## config.mk

```make
export PLATFORM = ihp-sg13g2
export DESIGN_NAME = vending_machine_n
export DESIGN_NICKNAME = d
export VERILOG_FILES = /design/src/rtl/vending_pkg.sv /design/src/rtl/change_picker.sv /design/src/rtl/vending_machine_n.sv
export SDC_FILE = /design/constraint.sdc
export NUM_CORES = 1
export LEC_CHECK = 0
export BUFFER_PORTS_ARGS = -buffer_cell sg13g2_buf_2
export CORE_MARGIN = 22
export CORE_UTILIZATION = 35
export CTS_BUF_LIST = sg13g2_buf_8
export DETAILED_ROUTE_END_ITERATION = 8
export SLEW_MARGIN = 20
export SYNTH_ARGS = -nofsm -noshare
export SYNTH_HDL_FRONTEND = slang
export SYNTH_SLANG_ARGS = --single-unit
```

## constraint.sdc

```tcl
create_clock -name clk -period 1.9 [get_ports clk]
set_clock_uncertainty 0.05 [all_clocks]
set_input_delay 0.19 -clock clk [delete_from_list [all_inputs] [get_ports clk]]
set_output_delay 0.19 -clock clk [all_outputs]
set_load 0.005 [all_outputs]
```

## src/rtl/vending_pkg.sv

```systemverilog
// Shared definitions for the multi-item vending controller: coin encodings,
// denomination values in nickels and the controller state enum.
package vending_pkg;

    localparam int N_DENOM = 5;

    localparam logic [N_DENOM-1:0] COIN_NICKEL  = 5'b00001;
    localparam logic [N_DENOM-1:0] COIN_DIME    = 5'b00010;
    localparam logic [N_DENOM-1:0] COIN_QUARTER = 5'b00100;
    localparam logic [N_DENOM-1:0] COIN_HALF    = 5'b01000;
    localparam logic [N_DENOM-1:0] COIN_DOLLAR  = 5'b10000;

    typedef enum logic [1:0] {
        S_IDLE    = 2'd0,
        S_COLLECT = 2'd1,
        S_VEND    = 2'd2,
        S_CHANGE  = 2'd3
    } state_e;

    function automatic logic [4:0] denom_value(input int idx);
        case (idx)
            0:       return 5'd1;
            1:       return 5'd2;
            2:       return 5'd5;
            3:       return 5'd10;
            default: return 5'd20;
        endcase
    endfunction

    // Only meaningful for a one-hot coin; callers check one-hotness separately.
    function automatic logic [4:0] coin_value(input logic [N_DENOM-1:0] c);
        logic [4:0] v;
        v = '0;
        for (int i = 0; i < N_DENOM; i++) begin
            if (c[i]) v = v | denom_value(i);
        end
        return v;
    endfunction

endpackage

```

## src/rtl/change_picker.sv

```systemverilog
// Greedy change selector: largest stocked denomination not exceeding the
// remaining credit. Purely combinational.
module change_picker
    import vending_pkg::*;
#(
    parameter int CREDIT_W = 6
) (
    input  logic [CREDIT_W-1:0] credit_i,
    input  logic [N_DENOM-1:0]  bank_i,
    output logic [N_DENOM-1:0]  coin_o,
    output logic [CREDIT_W-1:0] value_o,
    output logic                none_o
);

    localparam int VAL_W = (CREDIT_W > 5) ? CREDIT_W : 5;

    // Ascending scan: the last hit wins, so the largest eligible coin is kept.
    always_comb begin
        coin_o  = '0;
        value_o = '0;
        none_o  = 1'b1;
        for (int i = 0; i < N_DENOM; i++) begin
            if (bank_i[i] && (VAL_W'(denom_value(i)) <= VAL_W'(credit_i))) begin
                coin_o    = '0;
                coin_o[i] = 1'b1;
                value_o   = CREDIT_W'(denom_value(i));
                none_o    = 1'b0;
            end
        end
    end

endmodule

```

## src/rtl/vending_machine_n.sv

```systemverilog
// Multi-item vending controller: credit accumulation, single-price vend,
// greedy one-coin-per-cycle change/refund with short-change reporting.
module vending_machine_n
    import vending_pkg::*;
#(
    parameter int N_ITEMS  = 6,
    parameter int PRICE    = 30,
    parameter int CREDIT_W = 6
) (
    input  logic                clk,
    input  logic                reset,
    input  logic                coin_valid,
    input  logic [4:0]          coin,
    input  logic                select_valid,
    input  logic [N_ITEMS-1:0]  item_select,
    input  logic [N_ITEMS-1:0]  inventory,
    input  logic                cancel,
    input  logic [4:0]          bank,
    output logic [N_ITEMS-1:0]  dispense_item,
    output logic [4:0]          dispense_change,
    output logic [CREDIT_W-1:0] credit,
    output logic                busy,
    output logic                coin_reject,
    output logic                select_nak,
    output logic                change_short
);

    localparam int SUM_W = ((CREDIT_W > 5) ? CREDIT_W : 5) + 1;
    localparam logic [SUM_W-1:0] CREDIT_MAX = SUM_W'((1 << CREDIT_W) - 1);
    localparam logic [SUM_W-1:0] PRICE_W    = SUM_W'(PRICE);

    state_e               state_q, state_d;
    logic [CREDIT_W-1:0]  credit_q, credit_d;
    logic [N_ITEMS-1:0]   item_q, item_d;
    logic [N_DENOM-1:0]   chg_q, chg_d;
    logic                 busy_q, busy_d;
    logic                 rej_q, rej_d;
    logic                 nak_q, nak_d;
    logic                 short_q, short_d;

    logic [N_DENOM-1:0]   pick_coin;
    logic [CREDIT_W-1:0]  pick_val;
    logic                 pick_none;
    logic [SUM_W-1:0]     coin_sum;
    logic                 coin_ok, sel_ok, do_pay;

    change_picker #(.CREDIT_W(CREDIT_W)) u_picker (
        .credit_i (credit_q),
        .bank_i   (bank),
        .coin_o   (pick_coin),
        .value_o  (pick_val),
        .none_o   (pick_none)
    );

    assign coin_sum = SUM_W'(credit_q) + SUM_W'(coin_value(coin));
    assign coin_ok  = $onehot(coin) && (coin_sum <= CREDIT_MAX);
    assign sel_ok   = $onehot(item_select) && (|(item_select & inventory))
                      && (SUM_W'(credit_q) >= PRICE_W);

    always_comb begin
        state_d  = state_q;
        credit_d = credit_q;
        item_d   = '0;
        chg_d    = '0;
        rej_d    = 1'b0;
        nak_d    = 1'b0;
        short_d  = 1'b0;
        do_pay   = 1'b0;

        case (state_q)
            S_IDLE, S_COLLECT: begin
                // cancel > coin > select; cancel means nothing with zero credit
                if (cancel && (state_q == S_COLLECT)) begin
                    do_pay = 1'b1;
                    rej_d  = coin_valid;
                    nak_d  = select_valid;
                end else if (coin_valid) begin
                    nak_d = select_valid;
                    if (coin_ok) begin
                        credit_d = coin_sum[CREDIT_W-1:0];
                        state_d  = S_COLLECT;
                    end else begin
                        rej_d = 1'b1;
                    end
                end else if (select_valid) begin
                    if (sel_ok) begin
                        item_d   = item_select;
                        credit_d = credit_q - CREDIT_W'(PRICE);
                        state_d  = S_VEND;
                    end else begin
                        nak_d = 1'b1;
                    end
                end
            end
            default: begin
                rej_d = coin_valid;
                nak_d = select_valid;
                if (credit_q == '0) state_d = S_IDLE;
                else                do_pay  = 1'b1;
            end
        endcase

        // One payout step: the first refund/change coin is issued on the same
        // edge that enters CHANGE, so it shows one cycle after cancel/vend.
        if (do_pay) begin
            if (pick_none) begin
                short_d = 1'b1;
                state_d = S_COLLECT;
            end else begin
                chg_d    = pick_coin;
                credit_d = credit_q - pick_val;
                state_d  = (credit_q == pick_val) ? S_IDLE : S_CHANGE;
            end
        end

        busy_d = (state_d == S_VEND) || (state_d == S_CHANGE);
    end

    always_ff @(posedge clk or negedge reset) begin
        if (!reset) begin
            state_q  <= S_IDLE;
            credit_q <= '0;
            item_q   <= '0;
            chg_q    <= '0;
            busy_q   <= 1'b0;
            rej_q    <= 1'b0;
            nak_q    <= 1'b0;
            short_q  <= 1'b0;
        end else begin
            state_q  <= state_d;
            credit_q <= credit_d;
            item_q   <= item_d;
            chg_q    <= chg_d;
            busy_q   <= busy_d;
            rej_q    <= rej_d;
            nak_q    <= nak_d;
            short_q  <= short_d;
        end
    end

    assign dispense_item   = item_q;
    assign dispense_change = chg_q;
    assign credit          = credit_q;
    assign busy            = busy_q;
    assign coin_reject     = rej_q;
    assign select_nak      = nak_q;
    assign change_short    = short_q;

endmodule

```

==> results.json, run 1 <==
{
  "rr_startpoint": "credit[1]",
  "combPwrFrac_pct": 50.5,
  "fp.dieH_um": 144,
  "required_ps": 1870,
  "crit_family": "compound AO/OA/AOI/OAI gates",
  "min_to": "dispense_item[5]",
  "multiInputGateArea_um2": 2210,
  "drc": 0,
  "synth_area_um2": 3500,
  "synth_ff_type": "dfrbpq_1",
  "synth.most_common_cell": "o21ai_1",
  "swShare_pct": 37.9,
  "cts_tree": "done",
  "r2r.worst_path.cells": 8,
  "path_cells": "nor2_1, o21ai_1, buf_1, a21o_1, a221oi_1, nor3_1, mux2_1, nand3b_1",
  "critPathBufInv": 1,
  "vias": 2138,
  "cp-start-kind": "flop",
  "cts_inserted_buffers": 5,
  "tap_cells": 0,
  "switchingPower_w": 0.000927,
  "placed_cell_area_um2": 3940,
  "clock_latency_ps": 140,
  "hold_path_depth": 2,
  "cts_setup_buffers": 0,
  "clock_power_share_pct": 12.7,
  "whs_ps": 178,
  "yosys-top-cells-count": "o21ai_1, nor2_1, dfrbpq_1",
  "tightest_slew_ps": 357,
  "drive_gt1_share_pct": 16.9,
  "synth_top_area_share_pct": 30.8,
  "syn_inst": 270,
  "hold_path_startpoint": "item_select[5]",
  "ys_top_cells_by_area": "dfrbpq_1, o21ai_1, nor2_1, a21oi_1, a21o_1",
  "crit_type": "reg -> reg",
  "vdd_drop_max_uv": 4400,
  "syn_to_final_growth_pct": 16.3,
  "p_seq_share_pct": 36.8,
  "cts.sinks": 22,
  "antenna_found_initial": 0,
  "clk_pin_slew_ps": 30,
  "rsz0062_at_grt": "false",
  "seq_area_um2": 1080,
  "synth_area_leader_cell": "dfrbpq_1",
  "firstDrtPassIters": 4,
  "dieArea_um2": 20700,
  "diodes": 0,
  "worstHoldPathType": "in -> reg",
  "power.density_nw_per_um2": 600,
  "cts-resized-gates": 0,
  "slew_viol_final": 0,
  "status": "finished, final reports clean",
  "cts.path.max_buffers": 2,
  "vias_per_cell": 6.44,
  "max_stage_delay_ps": 300,
  "grt_remaining_overflow": 0,
  "max_freq_ghz": 0.589,
  "grt_pass1_vias": 2082,
  "floorplan.initialDensity_pct": 35.7,
  "r2r-end": "credit[2]",
  "stdcell_area_um2": 4070,
  "dp_hpwl_mm": 6.83,
  "io_pins": 48,
  "ctsHtreeMaxLevel": 2,
  "finalCriticalPeriod_ps": 1700,
  "nFillCells": 633,
  "cpMaxStageDelayCell": "o21ai_1",
  "final_nets": 359,
  "ys_ff_latch": 22,
  "wl_mm": 8.31,
  "total_power_w": 0.00244,
  "setup_tns_ps": 0,
  "setup_viol": 0,
  "ys_seq_area_share_pct": 30.8,
  "slew_headroom_pct": 85.7,
  "io_buffers": 47,
  "leakage_nw": 374,
  "ys_warn_count": 1,
  "syn_area_per_cell_um2": 13.0,
  "cp_data_arrival_time_ps": 1670,
  "period_share_pct": 89.4,
  "grt_start_max_net_pins": 9,
  "drv_fanout": 0,
  "core_area_um2": 9810,
  "critPathCaptureType": "flop",
  "p_int_w": 0.00152,
  "ctsHoldBuffers": 0,
  "ant_nets": 0,
  "drt_iter0_markers": 174,
  "cts_root_buf": "buf_8",
  "synth.distinct_cells": 31,
  "die_w_um": 144,
  "syn_nets": 297,
  "place.gp.congestion": 0.497,
  "critical_path_peak_fanout": 7,
  "post_drt_wl_per_cell_um": 25.0,
  "track_usage_pct": 5.36,
  "finalHoldViolCount": 0,
  "r2r_slack_ps": 200,
  "maxCapViolations": 0,
  "core.rowCount": 26,
  "grt_pass1_wl_mm": 13.0
}
[power by group through the flow]
| stage | registers (W) | logic, W | clock network, W |
|---|---|---|---|
| 6_report | 0.000899 | 0.00124 | 0.000310 |
| 5_1_grt | 0.000910 | 0.00136 | 0.000337 |
| 4_1_cts | 0.000898 | 0.00123 | 0.000320 |
| 3_5_place_dp | 0.000903 | 0.00122 | 0 |
| 3_3_place_gp | 0.000901 | 0.00122 | 0 |
| 2_1_floorplan | 0.000868 | 0.000915 | 0 |
[layout by cell type, fill, tap and decap left out, drive strengths merged, types with 5 or more instances in the layout]
cell    netlist  routed
nand2        19      19
a21oi        19      19
nand2b        5       5
nor3         10      10
buf          16      76
nand3        15      15
nor2         26      26
dfrbpq       22      22
nand4         9       9
o21ai        29      29
or2           7       7
and2         18      18
a21o         13      13
a22oi         8       8
xnor2         7       7
nor2b         5       5
inv          10      12
a221oi       10      10
[logic make-up (layout without fill, tap and decap cells)]
| logic type | Yosys count | after routing | share of synthesized area [%] |
|---|---|---|---|
| compound gates | 79 | 79 | 23.8 |
| simple gates | 132 | 132 | 34.5 |
| buf+inv | 26 | 88 | 6.17 |
| xor+xnor | 9 | 9 | 3.73 |
| flops | 22 | 22 | 30.8 |
| mux | 2 | 2 | 1.04 |
[per-layer routing]
layer,vias up,wire (um),GRT usage [%]
Metal2,970,4520,14.6
Metal1,1113,-,-
Metal3,55,3430,7.67
Metal4,0,364,0
Metal5,-,0,0
[state kept, by name (all words and copies together), names as in the netlist]
register / count
change_short: 1
dispense_change: 5
coin_reject: 1
dispense_item: 6
select_nak: 1
credit: 6
state_q: 2
[cell type report]
class                   count  share of cell area (%)
multi-input cells         222                    54.2
flip-flops and latches     22                    26.5
repair buffers             71                    14.8
clock buffers               5                    2.90
inverters                  10                    1.34
clock inverters             2                   0.267
[worst max path at each step]
stage / startpoint / to / slack, ps / cells after the start
finish: credit[1] / credit[2] / 200 / 8
global route: credit[5] / credit[1] / 110 / 8
CTS: credit[5] / credit[1] / 240 / 8
detailed placement: credit[5] / credit[1] / 260 / 8
global placement: credit[1] / credit[2] / 270 / 8
floorplan: credit[2] / credit[1] / 470 / 8
[metrics by stage]
step                      std cells  util (%)  setup WS [ps]
after global placement          325      40.2            265
after detailed placement        325      40.2            264
after global routing            332      41.5            107
after floorplan                 270         -            472
after CTS                       332      41.5            237
final                           332      41.5            202
(Power assumes the default switching activity.)
==> run 2, diff against run 1 <==
--- a/config.mk
+++ b/config.mk
@@ -13,4 +13,5 @@
 export SLEW_MARGIN = 20
 export SYNTH_ARGS = -nofsm -noshare
 export SYNTH_HDL_FRONTEND = slang
+export SYNTH_HIERARCHICAL = 1
 export SYNTH_SLANG_ARGS = --single-unit
==> constraint.sdc (replaced) <==
create_clock -name clk -period 2 [get_ports clk]
set_clock_uncertainty 0.05 [all_clocks]
set_input_delay 0.2 -clock clk [delete_from_list [all_inputs] [get_ports clk]]
set_output_delay 0.2 -clock clk [all_outputs]
set_load 0.005 [all_outputs]
==> results.json, run 2 <==
{
  "status": "finished, final reports clean",
  "yosys.area_share.simple_pct": 33.7,
  "dpl_worst_slack_ps": 108,
  "crit_type": "reg -> reg",
  "cts_inserted_buffers": 5,
  "yosys-top-cells-count": "o21ai_1, and2_1, dfrbpq_1",
  "layout_setup_ws_ps": 156,
  "cts.path.max_buffers": 2,
  "synth.area.mux_share_pct": 1.58,
  "grt_start_max_net_pins": 9,
  "drc": 0,
  "synth_area_leader_cell": "dfrbpq_1",
  "synth_ff_type": "dfrbpq_1",
  "io_pins": 48,
  "syn_inst": 261,
  "dieArea_um2": 20500,
  "cts_root_buf": "buf_8",
  "ys_warn_count": 4,
  "critPathCaptureType": "flop",
  "diodes": 0,
  "final_nets": 354,
  "ctsHtreeMaxLevel": 2,
  "maxCapViolations": 0,
  "synth.distinct_cells": 35,
  "core.rowCount": 26,
  "synth_top_area_share_pct": 31.3,
  "floorplan.initialDensity_pct": 35.5,
  "core_area_um2": 9720,
  "placed_cell_area_um2": 3890,
  "r2r_slack_ps": 160,
  "clk_pin_slew_ps": 30,
  "layout_common_cells": "buf_2, o21ai_1, and2_1, dfrbpq_1, buf_1",
  "vias_per_cell": 6.14,
  "tightest_slew_ps": 270,
  "hold_path_depth": 2,
  "grt_pass1_wl_mm": 12.1,
  "synth_xor_area_share_pct": 5.90,
  "synth.most_common_cell": "o21ai_1",
  "max_freq_ghz": 0.542,
  "vias": 2009,
  "die_w_um": 143,
  "hold_path_startpoint": "select_valid",
  "r2r.worst_path.cells": 11,
  "io_buffers": 47,
  "wl_metal4_um": 152,
  "cpMaxStageDelayCell": "dfrbpq_1",
  "tap_cells": 0,
  "clock_latency_ps": 140,
  "dp_hpwl_mm": 6.44,
  "post_drt_wl_per_cell_um": 24.1,
  "cts.sinks": 22,
  "whs_ps": 182,
  "leakage_nw": 374,
  "cts_tree": "done",
  "setup_tns_ps": 0,
  "wl_metal3_mm": 3.21,
  "ys_seq_area_share_pct": 31.3,
  "finalCriticalPeriod_ps": 1840,
  "rr_startpoint": "credit[5]",
  "period_share_pct": 92.2,
  "drive_gt1_share_pct": 19.3,
  "antenna_found_initial": 0,
  "place.gp.congestion": 0.466,
  "ys_ff_latch": 22,
  "nFillCells": 627,
  "rsz0062_at_grt": "false",
  "firstDrtPassIters": 4,
  "cts_setup_buffers": 0,
  "critical_path_peak_fanout": 7,
  "ys_top_cells_by_area": "dfrbpq_1, o21ai_1, and2_1, xnor2_1, nor2_1",
  "place_inst": 320,
  "cp_data_arrival_time_ps": 1820,
  "grt_remaining_overflow": 0,
  "synth_area_um2": 3450,
  "finalHoldViolCount": 0,
  "drt-metal2-wl_mm": 4.51,
  "ant_nets": 0,
  "setup_viol": 0,
  "synth_comb_area_leader": "simple AND/OR/NAND/NOR gates",
  "required_ps": 1980,
  "worstHoldPathType": "in -> reg",
  "ctsHoldBuffers": 0,
  "cts-resized-gates": 0,
  "power.density_nw_per_um2": 571,
  "slew_viol_final": 0,
  "stdcell_area_um2": 4040,
  "fp.dieH_um": 143,
  "final_common_cell": "buf_2",
  "grt_pass1_vias": 1975,
  "syn_nets": 288,
  "drv_fanout": 0,
  "critPathBufInv": 0,
  "cp-start-kind": "flop",
  "min_to": "select_nak",
  "max_stage_delay_ps": 220,
  "syn_to_final_growth_pct": 17.1,
  "syn_area_per_cell_um2": 13.2,
  "crit_family": "compound AO/OA/AOI/OAI gates",
  "path_cells": "or3_1, o21ai_1, nand3_1, a21oi_2, nand2b_1, a21oi_2, o21ai_1, a21oi_1, mux2_1, mux2_1, a21o_1",
  "r2r-end": "credit[4]",
  "synth_compound_area_share_pct": 20.3,
  "vdd_drop_max_uv": 3550,
  "drt_iter0_markers": 111,
  "instances_no_fill": 327,
  "slew_headroom_pct": 89.2,
  "track_usage_pct": 5.29,
  "wl_mm": 7.88
}
[run 2: final cells by class]
cell class / instances / area, um^2 / area share, %
flip-flops and latches: 22 / 1080 / 26.7
multi-input cells: 209 / 2130 / 52.7
clock buffers: 5 / 118 / 2.92
repair buffers: 70 / 595 / 14.7
inverters: 18 / 98.0 / 2.43
tie cells: 1 / 7.26 / 0.180
clock inverters: 2 / 10.9 / 0.270
[run 2: how the worst max path moves through the flow]
stage	from	to	slack [ps]	cells past startpoint
CTS	credit[5]	credit[4]	100	11
detailed placement	credit[5]	credit[4]	110	11
floorplan	credit[4]	credit[4]	170	11
global placement	credit[5]	credit[4]	190	11
global route	credit[5]	credit[4]	10	11
finish	credit[5]	credit[4]	160	11
[run 2: logic make-up after synthesis]
| logic type | count (synthesis) |
|---|---|
| compound gates | 66 |
| simple gates | 126 |
| mux | 3 |
| buf+inv | 29 |
| xor+xnor | 14 |
| flops | 22 |
| other cells | 1 |
[run 2: power breakdown]
part | internal (W) | switching [W]
clock network | 0.000187 | 0.000112
registers | 0.000764 | 0.0000771
logic | 0.000521 | 0.000644
total | 0.00147 | 0.000833
[run 2: through the flow]
| step | util [%] | total power [W] |
|---|---|---|
| detailed placement | 40.1 | 0.00198 |
| finish | 41.5 | 0.00231 |
| global placement | 40.1 | 0.00197 |
| global route | 41.5 | 0.00245 |
| floorplan | - | 0.00168 |
| CTS | 41.4 | 0.00229 |
[run 2: metal layers]
| metal | GRT usage (%) | vias up | share of wire [%] |
|---|---|---|---|
| Metal1 | - | 1053 | - |
| Metal2 | 14.4 | 921 | 57 |
| Metal3 | 7.61 | 35 | 41 |
| Metal4 | 0 | 0 | 1.9 |
| Metal5 | 0 | - | 0 |
==> run 3, diff against run 2 <==
--- a/config.mk
+++ b/config.mk
@@ -6,6 +6,7 @@
 export NUM_CORES = 1
 export LEC_CHECK = 0
 export BUFFER_PORTS_ARGS = -buffer_cell sg13g2_buf_2
+export CORE_ASPECT_RATIO = 0.8
 export CORE_MARGIN = 22
 export CORE_UTILIZATION = 35
 export CTS_BUF_LIST = sg13g2_buf_8
==> results.json, run 3 (synthesis results as in run 2) <==
{
  "slew_headroom_pct": 83.7,
  "drc": 0,
  "grt_pass1_wl_mm": 12.4,
  "cp-start-kind": "flop",
  "post_drt_wl_per_cell_um": 23.7,
  "critPathCaptureType": "flop",
  "maxCapViolations": 0,
  "core.rowCount": 23,
  "cts_tree": "done",
  "cts_root_buf": "buf_8",
  "cts.sinks": 22,
  "drv_fanout": 0,
  "clk_pin_slew_ps": 30,
  "slew_viol_final": 0,
  "setup_tns_ps": 0,
  "diodes": 0,
  "worstHoldPathType": "in -> reg",
  "required_ps": 1980,
  "ctsHtreeMaxLevel": 2,
  "cp_data_arrival_time_ps": 1870,
  "layout_setup_ws_ps": 111,
  "cts_inserted_buffers": 5,
  "r2r-end": "credit[4]",
  "final_util_pct": 42.1,
  "fp.dieH_um": 133,
  "vdd_drop_max_uv": 4540,
  "setup_viol": 0,
  "floorplan.initialDensity_pct": 35.9,
  "firstDrtPassIters": 4,
  "wl_mm": 7.81,
  "tap_cells": 0,
  "period_share_pct": 94.5,
  "io_pins": 48,
  "wl_metal3_mm": 3.49,
  "grt_remaining_overflow": 0,
  "min_to": "select_nak",
  "drive_gt1_share_pct": 18.8,
  "drt-metal2-wl_mm": 4.22,
  "layout_common_cells": "buf_2, buf_1, o21ai_1",
  "hold_path_startpoint": "select_valid",
  "finalHoldViolCount": 0,
  "core_area_um2": 9600,
  "power.density_nw_per_um2": 569,
  "placed_cell_area_um2": 3900,
  "syn_to_final_growth_pct": 17.4,
  "r2r.worst_path.cells": 11,
  "grt_pass1_vias": 2015,
  "dpl_worst_slack_ps": 102,
  "final_common_cell": "buf_2",
  "place_inst": 321,
  "dp_hpwl_mm": 6.55,
  "antenna_found_initial": 0,
  "grt_start_max_net_pins": 9,
  "clock_latency_ps": 140,
  "vias_per_cell": 6.08,
  "dieArea_um2": 20600,
  "wl_metal4_um": 99,
  "io_buffers": 47,
  "finalCriticalPeriod_ps": 1890,
  "ant_nets": 0,
  "final_nets": 356,
  "ctsHoldBuffers": 0,
  "r2r_slack_ps": 110,
  "place.gp.congestion": 0.489,
  "status": "finished, final reports clean",
  "drt_iter0_markers": 85,
  "tightest_slew_ps": 409,
  "max_freq_ghz": 0.529,
  "vias": 2001,
  "cts.path.max_buffers": 2,
  "nFillCells": 641,
  "instances_no_fill": 329,
  "die_w_um": 155,
  "stdcell_area_um2": 4040,
  "crit_type": "reg -> reg",
  "leakage_nw": 360,
  "hold_path_depth": 2,
  "critical_path_peak_fanout": 8,
  "rr_startpoint": "credit[1]",
  "track_usage_pct": 5.21
}
[run 3: cell types whose count changed in the layout (fill, tap and decap cells not counted)]
cell,before,now
buf_1,22,24
a21oi_2,3,2
a21oi_1,14,15
[run 3: metal layers]
metal,share of wire [%],global-route usage (%)
Metal5,0,0
Metal2,54,12.9
Metal4,1.3,0
Metal3,45,8.45
[run 3: stage by stage]
step	power, W	hold slack (ps)
6_report	0.00230	187
5_1_grt	0.00246	190
4_1_cts	0.00229	182
3_5_place_dp	0.00199	262
3_3_place_gp	0.00199	260
2_1_floorplan	0.00168	237
[run 3: report_power, final]
| group | total, W | switching [W] | internal [W] |
|---|---|---|---|
| Combinational | 0.00117 | 0.000650 | 0.000524 |
| Clock | 0.000293 | 0.000105 | 0.000187 |
| Sequential | 0.000837 | 0.0000729 | 0.000764 |
| Total | 0.00230 | 0.000828 | 0.00147 |
[run 3: timing repair]
action,in CTS,in global routing
setup buffers,0,1
endpoints found under the setup margin,0,2
resized for setup,0,1
[run 3: area by class of cell]
type	instances	area, um^2	share of cell area [%]
Timing Repair Buffer	72	610	15.1
Clock inverter	2	10.9	0.269
Clock buffer	5	118	2.92
Multi-Input combinational cell	209	2120	52.5
Sequential cell	22	1080	26.6
Tie cell	1	7.26	0.179
Inverter	18	98.0	2.42
[run 3: worst max path at each step]
stage,start,to,depth (start not counted)
6_report,credit[1],credit[4],11
5_1_grt,credit[1],credit[4],11
4_1_cts,credit[1],credit[4],11
3_5_place_dp,credit[1],credit[4],11
3_3_place_gp,credit[1],credit[4],11
2_1_floorplan,credit[4],credit[4],11
[run 3: worst max-delay path, stage by stage, from the launching register on]
cell	delay, ps
dfrbpq_1	240
o21ai_1	120
a21o_1	170
nand3_1	120
o21ai_1	180
nand2b_1	110
a21oi_1	140
o21ai_1	120
a21oi_1	110
mux2_1	180
mux2_1	130
a21o_1	100
